<file path="config.mk">
export PLATFORM = ihp-sg13g2
export DESIGN_NAME = apb4_master_bridge
export DESIGN_NICKNAME = d
export VERILOG_FILES = /design/src/rtl/apb4_pkg.sv /design/src/rtl/apb4_timeout_cnt.sv /design/src/rtl/apb4_master_bridge.sv
export SDC_FILE = /design/constraint.sdc
export NUM_CORES = 1
export LEC_CHECK = 0
export BUFFER_PORTS_ARGS = -buffer_cell sg13g2_buf_4
export CORE_UTILIZATION = 45
export CTS_CLUSTER_SIZE = 4
export DETAILED_ROUTE_END_ITERATION = 8
export HOLD_SLACK_MARGIN = 0.03
export PLACE_DENSITY = 0.86
export RECOVER_POWER = 50
export SYNTH_ARGS = -nofsm -noshare
export SYNTH_HDL_FRONTEND = slang
export SYNTH_SLANG_ARGS = --single-unit
</file>
<file path="constraint.sdc">
create_clock -name pclk -period 1 [get_ports pclk]
set_input_delay 0.2 -clock pclk [delete_from_list [all_inputs] [get_ports pclk]]
set_output_delay 0.2 -clock pclk [all_outputs]
set_load 0.03 [all_outputs]
</file>
<file path="src/rtl/apb4_pkg.sv">
// Shared types and constants for the APB4 master bridge.
package apb4_pkg;

  typedef enum logic [1:0] {
    IDLE   = 2'd0,
    SETUP  = 2'd1,
    ACCESS = 2'd2,
    RESP   = 2'd3
  } apb_state_e;

  // pprot bit masks
  localparam logic [2:0] PPROT_PRIV      = 3'b001;
  localparam logic [2:0] PPROT_NONSECURE = 3'b010;
  localparam logic [2:0] PPROT_INSTR     = 3'b100;

endpackage

</file>
<file path="src/rtl/apb4_timeout_cnt.sv">
// ACCESS-phase wait counter; expired is high during the last permitted ACCESS cycle.
module apb4_timeout_cnt #(
  parameter int TIMEOUT_CYCLES = 256
) (
  input  logic clk,
  input  logic rst,
  input  logic clr,
  input  logic en,
  output logic expired
);

  generate
    if (TIMEOUT_CYCLES == 0) begin : g_off
      logic unused_tie;
      assign unused_tie = ^{clk, rst, clr, en};
      assign expired    = 1'b0;
    end else begin : g_on
      localparam int W = $clog2(TIMEOUT_CYCLES + 1);
      // counter holds the number of ACCESS cycles already spent without pready
      localparam logic [W-1:0] LIMIT = W'(TIMEOUT_CYCLES - 1);
      logic [W-1:0] cnt_q;

      always_ff @(posedge clk) begin
        if (rst || clr) cnt_q <= '0;
        else if (en)    cnt_q <= cnt_q + 1'b1;
      end

      assign expired = (cnt_q == LIMIT);
    end
  endgenerate

endmodule

</file>
<file path="src/rtl/apb4_master_bridge.sv">
// Native valid/ready request port to APB4 master, one outstanding transfer, bounded wait.
module apb4_master_bridge
  import apb4_pkg::*;
#(
  parameter int APB_ADDR_WIDTH = 32,
  parameter int APB_DATA_WIDTH = 32,
  parameter int TIMEOUT_CYCLES = 256
) (
  input  logic                        pclk,
  input  logic                        preset,
  input  logic                        req_valid_i,
  output logic                        req_ready_o,
  input  logic [APB_ADDR_WIDTH-1:0]   req_addr_i,
  input  logic                        req_we_i,
  input  logic [APB_DATA_WIDTH-1:0]   req_wdata_i,
  input  logic [APB_DATA_WIDTH/8-1:0] req_wstrb_i,
  input  logic [2:0]                  req_prot_i,
  output logic                        rsp_valid_o,
  input  logic                        rsp_ready_i,
  output logic [APB_DATA_WIDTH-1:0]   rsp_rdata_o,
  output logic                        rsp_err_o,
  output logic [APB_ADDR_WIDTH-1:0]   paddr,
  output logic [2:0]                  pprot,
  output logic                        psel,
  output logic                        penable,
  output logic                        pwrite,
  output logic [APB_DATA_WIDTH-1:0]   pwdata,
  output logic [APB_DATA_WIDTH/8-1:0] pstrb,
  input  logic                        pready,
  input  logic [APB_DATA_WIDTH-1:0]   prdata,
  input  logic                        pslverr
);

  apb_state_e state_q, state_d;
  logic       accept, expired;

  assign accept      = (state_q == IDLE) && req_valid_i;
  assign req_ready_o = (state_q == IDLE);
  assign psel        = (state_q == SETUP) || (state_q == ACCESS);
  assign penable     = (state_q == ACCESS);
  assign rsp_valid_o = (state_q == RESP);

  always_ff @(posedge pclk) begin
    if (preset) state_q <= IDLE;
    else        state_q <= state_d;
  end

  always_comb begin
    state_d = state_q;
    case (state_q)
      IDLE:    if (req_valid_i) state_d = SETUP;
      SETUP:   state_d = ACCESS;
      ACCESS:  if (pready || expired) state_d = RESP;
      RESP:    if (rsp_ready_i) state_d = IDLE;
      default: state_d = IDLE;
    endcase
  end

  apb4_timeout_cnt #(.TIMEOUT_CYCLES(TIMEOUT_CYCLES)) u_tmo (
    .clk     (pclk),
    .rst     (preset),
    .clr     (state_q != ACCESS),
    .en      ((state_q == ACCESS) && !pready),
    .expired (expired)
  );

  // APB-side request latch; only loads on accept so the bus holds between transfers.
  always_ff @(posedge pclk) begin
    if (preset) begin
      paddr  <= '0;
      pprot  <= '0;
      pwrite <= 1'b0;
      pwdata <= '0;
      pstrb  <= '0;
    end else if (accept) begin
      paddr  <= req_addr_i;
      pprot  <= req_prot_i;
      pwrite <= req_we_i;
      pwdata <= req_wdata_i;
      pstrb  <= req_we_i ? req_wstrb_i : '0;
    end
  end

  // pready is checked first so a completion on the expiry cycle is not reported as a timeout.
  always_ff @(posedge pclk) begin
    if (preset) begin
      rsp_rdata_o <= '0;
      rsp_err_o   <= 1'b0;
    end else if (state_q == ACCESS) begin
      if (pready) begin
        rsp_err_o   <= pslverr;
        rsp_rdata_o <= (!pwrite && !pslverr) ? prdata : '0;
      end else if (expired) begin
        rsp_err_o   <= 1'b1;
        rsp_rdata_o <= '0;
      end
    end
  end

endmodule
</file>
==> results of run 1 <==
[final cells by class]
type / instances / share of cell area
clock buffers: 49 / 0.0818
clock inverters: 12 / 0.00355
inverters: 8 / 0.00266
multi-input cells: 366 / 0.208
flip-flops and latches: 116 / 0.310
tie cells: 116 / 0.0458
repair buffers: 420 / 0.349
[synth_stat cells]
library cell / count
nand2b_1: 37
xor2_1: 3
buf_2: 11
nor2_1: 9
o21ai_1: 35
a21oi_2: 1
and2_1: 3
nor3_1: 5
xnor2_1: 3
nand2_1: 170
tiehi: 1
dfrbpq_1: 116
a21o_1: 1
nand3_1: 6
a221oi_1: 1
buf_4: 1
nor2b_1: 1
nor4_2: 1
buf_1: 21
or4_1: 5
nand2_2: 10
inv_1: 8
nand4_1: 1
buf_8: 3
a21oi_1: 74
[state kept, by name, summed over array words and instances (netlist names)]
name,flops
rsp_rdata_o,32
pprot,3
pstrb,4
pwrite,1
rsp_err_o,1
state_q,2
pwdata,32
u_tmo.g_on.cnt_q,9
paddr,32
[logic make-up (layout without fill, tap and decap cells)]
logic type	after synthesis	count (layout)	share of synthesized area
xor+xnor	6	6	0.00949
buf+inv	44	489	0.0415
flops	116	116	0.619
other cells	1	116	0.000791
compound gates	112	112	0.112
simple gates	248	248	0.216
[how the worst max path moves through the flow]
| stage | endpoint | start | slack, ns |
|---|---|---|---|
| 2_1_floorplan | rsp_rdata_o[10]$_SDFFE_PP0P_ | state_q[0]$_SDFFE_PP0P_ | -0.03 |
| 3_3_place_gp | u_tmo.g_on.cnt_q[7]$_SDFFE_PP0P_ | state_q[1]$_SDFFE_PP0P_ | -0.01 |
| 3_5_place_dp | u_tmo.g_on.cnt_q[7]$_SDFFE_PP0P_ | state_q[1]$_SDFFE_PP0P_ | -0.06 |
| 4_1_cts | psel | state_q[1]$_SDFFE_PP0P_ | -0.12 |
| 5_1_grt | pwdata[23]$_SDFFE_PP0P_ | state_q[1]$_SDFFE_PP0P_ | -0.24 |
| 6_report | pwdata[23]$_SDFFE_PP0P_ | state_q[1]$_SDFFE_PP0P_ | -0.17 |
[metrics by stage]
| stage | std cells | hold slack (ns) | setup TNS (ns) |
|---|---|---|---|
| 3_5_place_dp | 903 | 0.290 | -0.852 |
| 5_1_grt | 1087 | 0.0266 | -14.74 |
| 2_1_floorplan | 642 | 0.289 | -0.855 |
| 4_1_cts | 1077 | 0.0332 | -0.478 |
| 6_report | 1087 | 0.0435 | -7.67 |
| 3_3_place_gp | 903 | 0.286 | -0.0262 |
[critical path, stage by stage (launching register included)]
cell and delay, ns:
dfrbpq_2 0.19, buf_8 0.08, nor2_2 0.10, buf_1 0.09
buf_2 0.07, nand2_2 0.11, buf_16 0.13, buf_16 0.08
buf_16 0.07, nand2_1 0.04, a21oi_1 0.08
[repair_timing]
item                       4_1_cts  5_1_grt
resized for setup               33      237
setup buffers                   18        9
setup endpoints to repair       40      118
hold buffers                    96        2
pin swaps                       12       93
hold endpoints to repair        96        2
[routing by layer]
layer,up-vias,share of wire,wire length [um],track usage
Metal1,2813,-,-,-
Metal2,3099,0.54,19900,0.349
Metal3,336,0.39,14200,0.183
Metal4,0,0.070,2560,0.00716
Metal5,-,0,0,0
[power groups by stage]
| stage | logic, mW | clock network (mW) | registers [mW] |
|---|---|---|---|
| after CTS | 1.68 | 6.64 | 6.67 |
| after floorplan | 0.404 | 0 | 6.89 |
| after detailed placement | 1.37 | 0 | 6.72 |
| after global placement | 1.35 | 0 | 6.71 |
| final | 2.32 | 6.79 | 6.70 |
| after global routing | 2.41 | 7.00 | 6.71 |
==> flow_metrics.tcl, run 1 <==
set metrics [dict create \
    status "finished, violations left" \
    violations "fanout limit, setup timing" \
    cp-end-kind "flop" \
    avgSynthCellArea_um2 17.4 \
    multiInputGateArea_um2 3820 \
    regToRegSetupSlack_ns -0.17 \
    leakage_nw 359 \
    grt_max_degree 17 \
    htree_num_levels 5 \
    diodes 0 \
    synth.yosys.seq_area_share 0.619 \
    wl_per_cell_um 33.7 \
    period_needed_ns 1.17 \
    rr_startpoint "state_q[1]$_SDFFE_PP0P_" \
    peakVddDrop_uv 25400 \
    total_power_mw 15.8 \
    criticalPathCategory "flop to flop" \
    ys_top_cells_by_area "dfrbpq_1 62%, nand2_1 13%, a21oi_1 7.3%, nand2b_1 3.7%, o21ai_1 3.5%" \
    slew_violations 0 \
    postRouteAntennaNets 0 \
    finalClockSkew_ns 0.0119 \
    dr.pass1.iters 4 \
    fin_ws_ns -0.175 \
    postSynthRegisterBits 116 \
    clk_latency_ns 0.37 \
    nets 1187 \
    place_area_um2 13700 \
    hpwlAfterDp_um 19000 \
    grt_pass1_vias 5833 \
    antenna_found_initial 0 \
    vias 6248 \
    seqPwrFrac 0.424 \
    max-slew-margin-rel 0.896 \
    min_to "pstrb[2]$_SDFFE_PP0P_" \
    final_common_cell "buf_4" \
    worst_pin_slew_ns 0.262 \
    final_cell_mix "161 x buf_4, 116 x tiehi, 111 x dfrbpq_1" \
    drt-total-wl_um 36600 \
    path_max_fanout 8 \
    drtIter0Drc 642 \
    syn_area_um2 9170 \
    powerDensity_nw_per_um2 860 \
    gp_congestion 0.586 \
    setup_viol 111 \
    regArea_um2 5690 \
    ctsLongestPathBuffers 3 \
    grt_setup_unrepaired "yes" \
    drv_fanout 1 \
    cts.clk_slew.worst_paths_ns 0.02 \
    cts-root-buf "buf_8" \
    vias_per_cell 5.75 \
    synthCells 527 \
    fin_crit_sh 1.17 \
    synth_top_area_frac 0.619 \
    core_um2 19900 \
    drc 0 \
    die_width_um 178 \
    overflow 0 \
    cp.arrival_ns 1.40 \
    ios 219 \
    grt_pass1_wl_um 45300 \
    start_kind "flop" \
    dieArea_um2 31600 \
    rows 37 \
    drive_gt1_frac 0.418 \
    fin_area_um2 18400 \
    synth_cell_types 25 \
    die_height_um 178 \
    hold_path_class "input port to flop" \
    hp-start "req_wstrb_i[2]" \
    switching_share 0.203 \
    dp_worst_setup_slack_ns -0.0594 \
    cts_tree "built" \
    pwr-share-clk 0.430 \
    cts_buffers 49 \
    fmax_mhz 851 \
    internal_power_mw 12.6 \
    cts_sinks 116 \
    hold_viol 0 \
    nWellTaps 0 \
    synth_top_area_cell "dfrbpq_1" \
    r2r_end "pwdata[23]$_SDFFE_PP0P_" \
    start_util 0.462 \
    track_usage 0.130 \
    fin_util 0.925 \
    p_sw_mw 3.22 \
    cp.required_ns 1.23 \
    port_buffers 218 \
    combPwrFrac 0.147 \
    ff2ff_path_depth 10 \
    whs_path_depth 3 \
    ys.warnings.count 1 \
    synthToLayoutAreaGrowth_pct 100 \
    fillCellCount 380 \
    cap_violations 0 \
]
Power figures use the tool's default switching activity.
==> inputs of run 2 (changes only) <==
--- a/config.mk
+++ b/config.mk
@@ -12,6 +12,7 @@
 export HOLD_SLACK_MARGIN = 0.03
 export PLACE_DENSITY = 0.86
 export RECOVER_POWER = 50
+export REMOVE_ABC_BUFFERS = 1
 export SYNTH_ARGS = -nofsm -noshare
 export SYNTH_HDL_FRONTEND = slang
 export SYNTH_SLANG_ARGS = --single-unit
==> run 2 against run 1 <==
Compared with the run above: the run still ends with fanout limit, setup timing unresolved; sequential power about the same; first-iteration DRC count down 4.8%; count of clock-buffer cells in the layout unchanged; global-route usage up 0.61 points; non-clock buffer count up 7; critical path type is now flop to primary output; sequential share of layout area down 0.29 points; clock power up 2%; highest routed layer is now Metal5; clock skew up 0.0058 ns.
==> flow_metrics.tcl, run 2 (synthesis gave the netlist of run 1 again) <==
set metrics [dict create \
    drtIter0Drc 611 \
    start_util 0.462 \
    fmax_mhz 857 \
    fin_cells 1094 \
    leakage_nw 350 \
    whs_path_depth 3 \
    path_cells "buf_1, xor2_1, buf_4" \
    nets 1194 \
    diodes 0 \
    total_power_mw 15.9 \
    vias 6480 \
    dr.pass1.iters 5 \
    ff2ff_path_depth 7 \
    cts_sinks 116 \
    top_regs "paddr (32), pwdata (32), rsp_rdata_o (32)" \
    final_common_cell "buf_4" \
    slew_violations 0 \
    fin_ws_ns -0.166 \
    powerDensity_nw_per_um2 857 \
    drt-total-wl_um 39600 \
    die_width_um 178 \
    track_usage 0.136 \
    path_max_fanout 3 \
    cap_violations 0 \
    start_kind "flop" \
    antenna_found_initial 0 \
    hold_viol 0 \
    ctsLongestPathBuffers 3 \
    max-slew-margin-rel 0.898 \
    fin_crit_sh 1.17 \
    gp_congestion 0.594 \
    synthToLayoutAreaGrowth_pct 102 \
    hpwlAfterDp_um 18800 \
    final_cell_mix "224 x buf_4, 116 x tiehi, 114 x dfrbpq_1" \
    nWellTaps 0 \
    cts_buffers 49 \
    criticalPathCategory "flop to primary output" \
    drc 0 \
    dp.cells 910 \
    r2r_end "rsp_rdata_o[10]$_SDFFE_PP0P_" \
    rr_startpoint "state_q[0]$_SDFFE_PP0P_" \
    regToRegSetupSlack_ns -0.15 \
    postRouteAntennaNets 0 \
    clk_latency_ns 0.37 \
    hold_path_class "input port to flop" \
    crit_end "psel" \
    place_area_um2 13800 \
    finalClockSkew_ns 0.0177 \
    vias_per_cell 5.92 \
    worst_pin_slew_ns 0.257 \
    cts_tree "built" \
    fin_util 0.933 \
    period_needed_ns 1.17 \
    overflow 0 \
    setup_viol 112 \
    ios 219 \
    die_height_um 178 \
    grt_setup_unrepaired "yes" \
    violations "fanout limit, setup timing" \
    port_buffers 218 \
    rows 37 \
    drv_fanout 1 \
    wl_per_cell_um 36.2 \
    dieArea_um2 31600 \
    fillCellCount 395 \
    htree_num_levels 5 \
    crit_path_start "state_q[1]$_SDFFE_PP0P_" \
    slowest_stage "dfrbpq_2" \
    slowest_delay_ns 0.20 \
    drive_gt1_frac 0.431 \
    cts-root-buf "buf_8" \
    peakVddDrop_uv 15800 \
    core_um2 19900 \
    status "finished, violations left" \
    cp.required_ns 0.80 \
    grt_max_degree 17 \
    cts.clk_slew.worst_paths_ns 0.03 \
    grt_pass1_vias 5985 \
    grt_pass1_wl_um 47100 \
    cp.arrival_ns 0.97 \
    fin_area_um2 18500 \
    cp-end-kind "primary output" \
]
[run 2: cell count changes in the layout (fill, tap and decap cells not counted), moves of 4 or more]
cell / previous run / this run
buf_2: 17 / 13
nand2_1: 70 / 87
nand2_2: 110 / 93
a21oi_1: 13 / 29
buf_16: 43 / 36
a21oi_2: 62 / 46
buf_1: 102 / 51
buf_4: 161 / 224
[run 2: how the worst min path moves through the flow]
stage | startpoint | end | slack, ns
floorplan | preset | paddr[0]$_SDFFE_PP0P_ | 0.25
global placement | pstrb[1]$_SDFFE_PP0P_ | pstrb[1]$_SDFFE_PP0P_ | 0.29
detailed placement | pstrb[1]$_SDFFE_PP0P_ | pstrb[1]$_SDFFE_PP0P_ | 0.29
CTS | req_addr_i[18] | paddr[18]$_SDFFE_PP0P_ | 0.03
global route | req_wdata_i[28] | pwdata[28]$_SDFFE_PP0P_ | 0.02
finish | req_wdata_i[28] | pwdata[28]$_SDFFE_PP0P_ | 0.04
[run 2: area by class of cell]
type	instances	area [um2]	area share
Clock buffer	49	1500	0.0811
Timing Repair Buffer	427	6720	0.362
Sequential cell	116	5690	0.307
Tie cell	116	842	0.0454
Multi-Input combinational cell	366	3670	0.198
Clock inverter	12	65.3	0.00352
Inverter	8	56.2	0.00303
[run 2: critical path: cells and delay by family (launching register included)]
family / cells / cell delay (ns)
xor+xnor: 1 / 0.16
flops: 1 / 0.20
buf+inv: 2 / 0.26
[run 2: repair_timing]
action,4_1_cts,5_1_grt
setup buffers,11,11
gates resized for setup,19,196
setup endpoints to repair,45,101
gates cloned,0,0
pin swaps,8,76
hold buffers,98,3
hold endpoints to repair,98,3
[run 2: report_power, final]
part,internal [mW],total [mW],switching [mW]
Combinational,1.21,2.29,1.08
Sequential,6.58,6.71,0.127
Clock,4.77,6.90,2.13
Total,12.6,15.9,3.34
[run 2: per-stage QoR]
stage	setup WS, ns	setup TNS [ns]	hold slack (ns)
floorplan	-0.838	-81.03	0.253
global placement	-0.0174	-0.114	0.286
detailed placement	-0.0475	-0.768	0.290
CTS	-0.114	-0.815	0.0332
global route	-0.200	-12.09	0.0214
finish	-0.166	-7.73	0.0441
[run 2: routing by layer]
layer | global-route usage | wire length, um | vias to the layer above
Metal5 | 0 | 48 | -
Metal4 | 0.0159 | 4470 | 11
Metal3 | 0.192 | 15600 | 500
Metal2 | 0.356 | 19500 | 3143
Metal1 | - | - | 2826
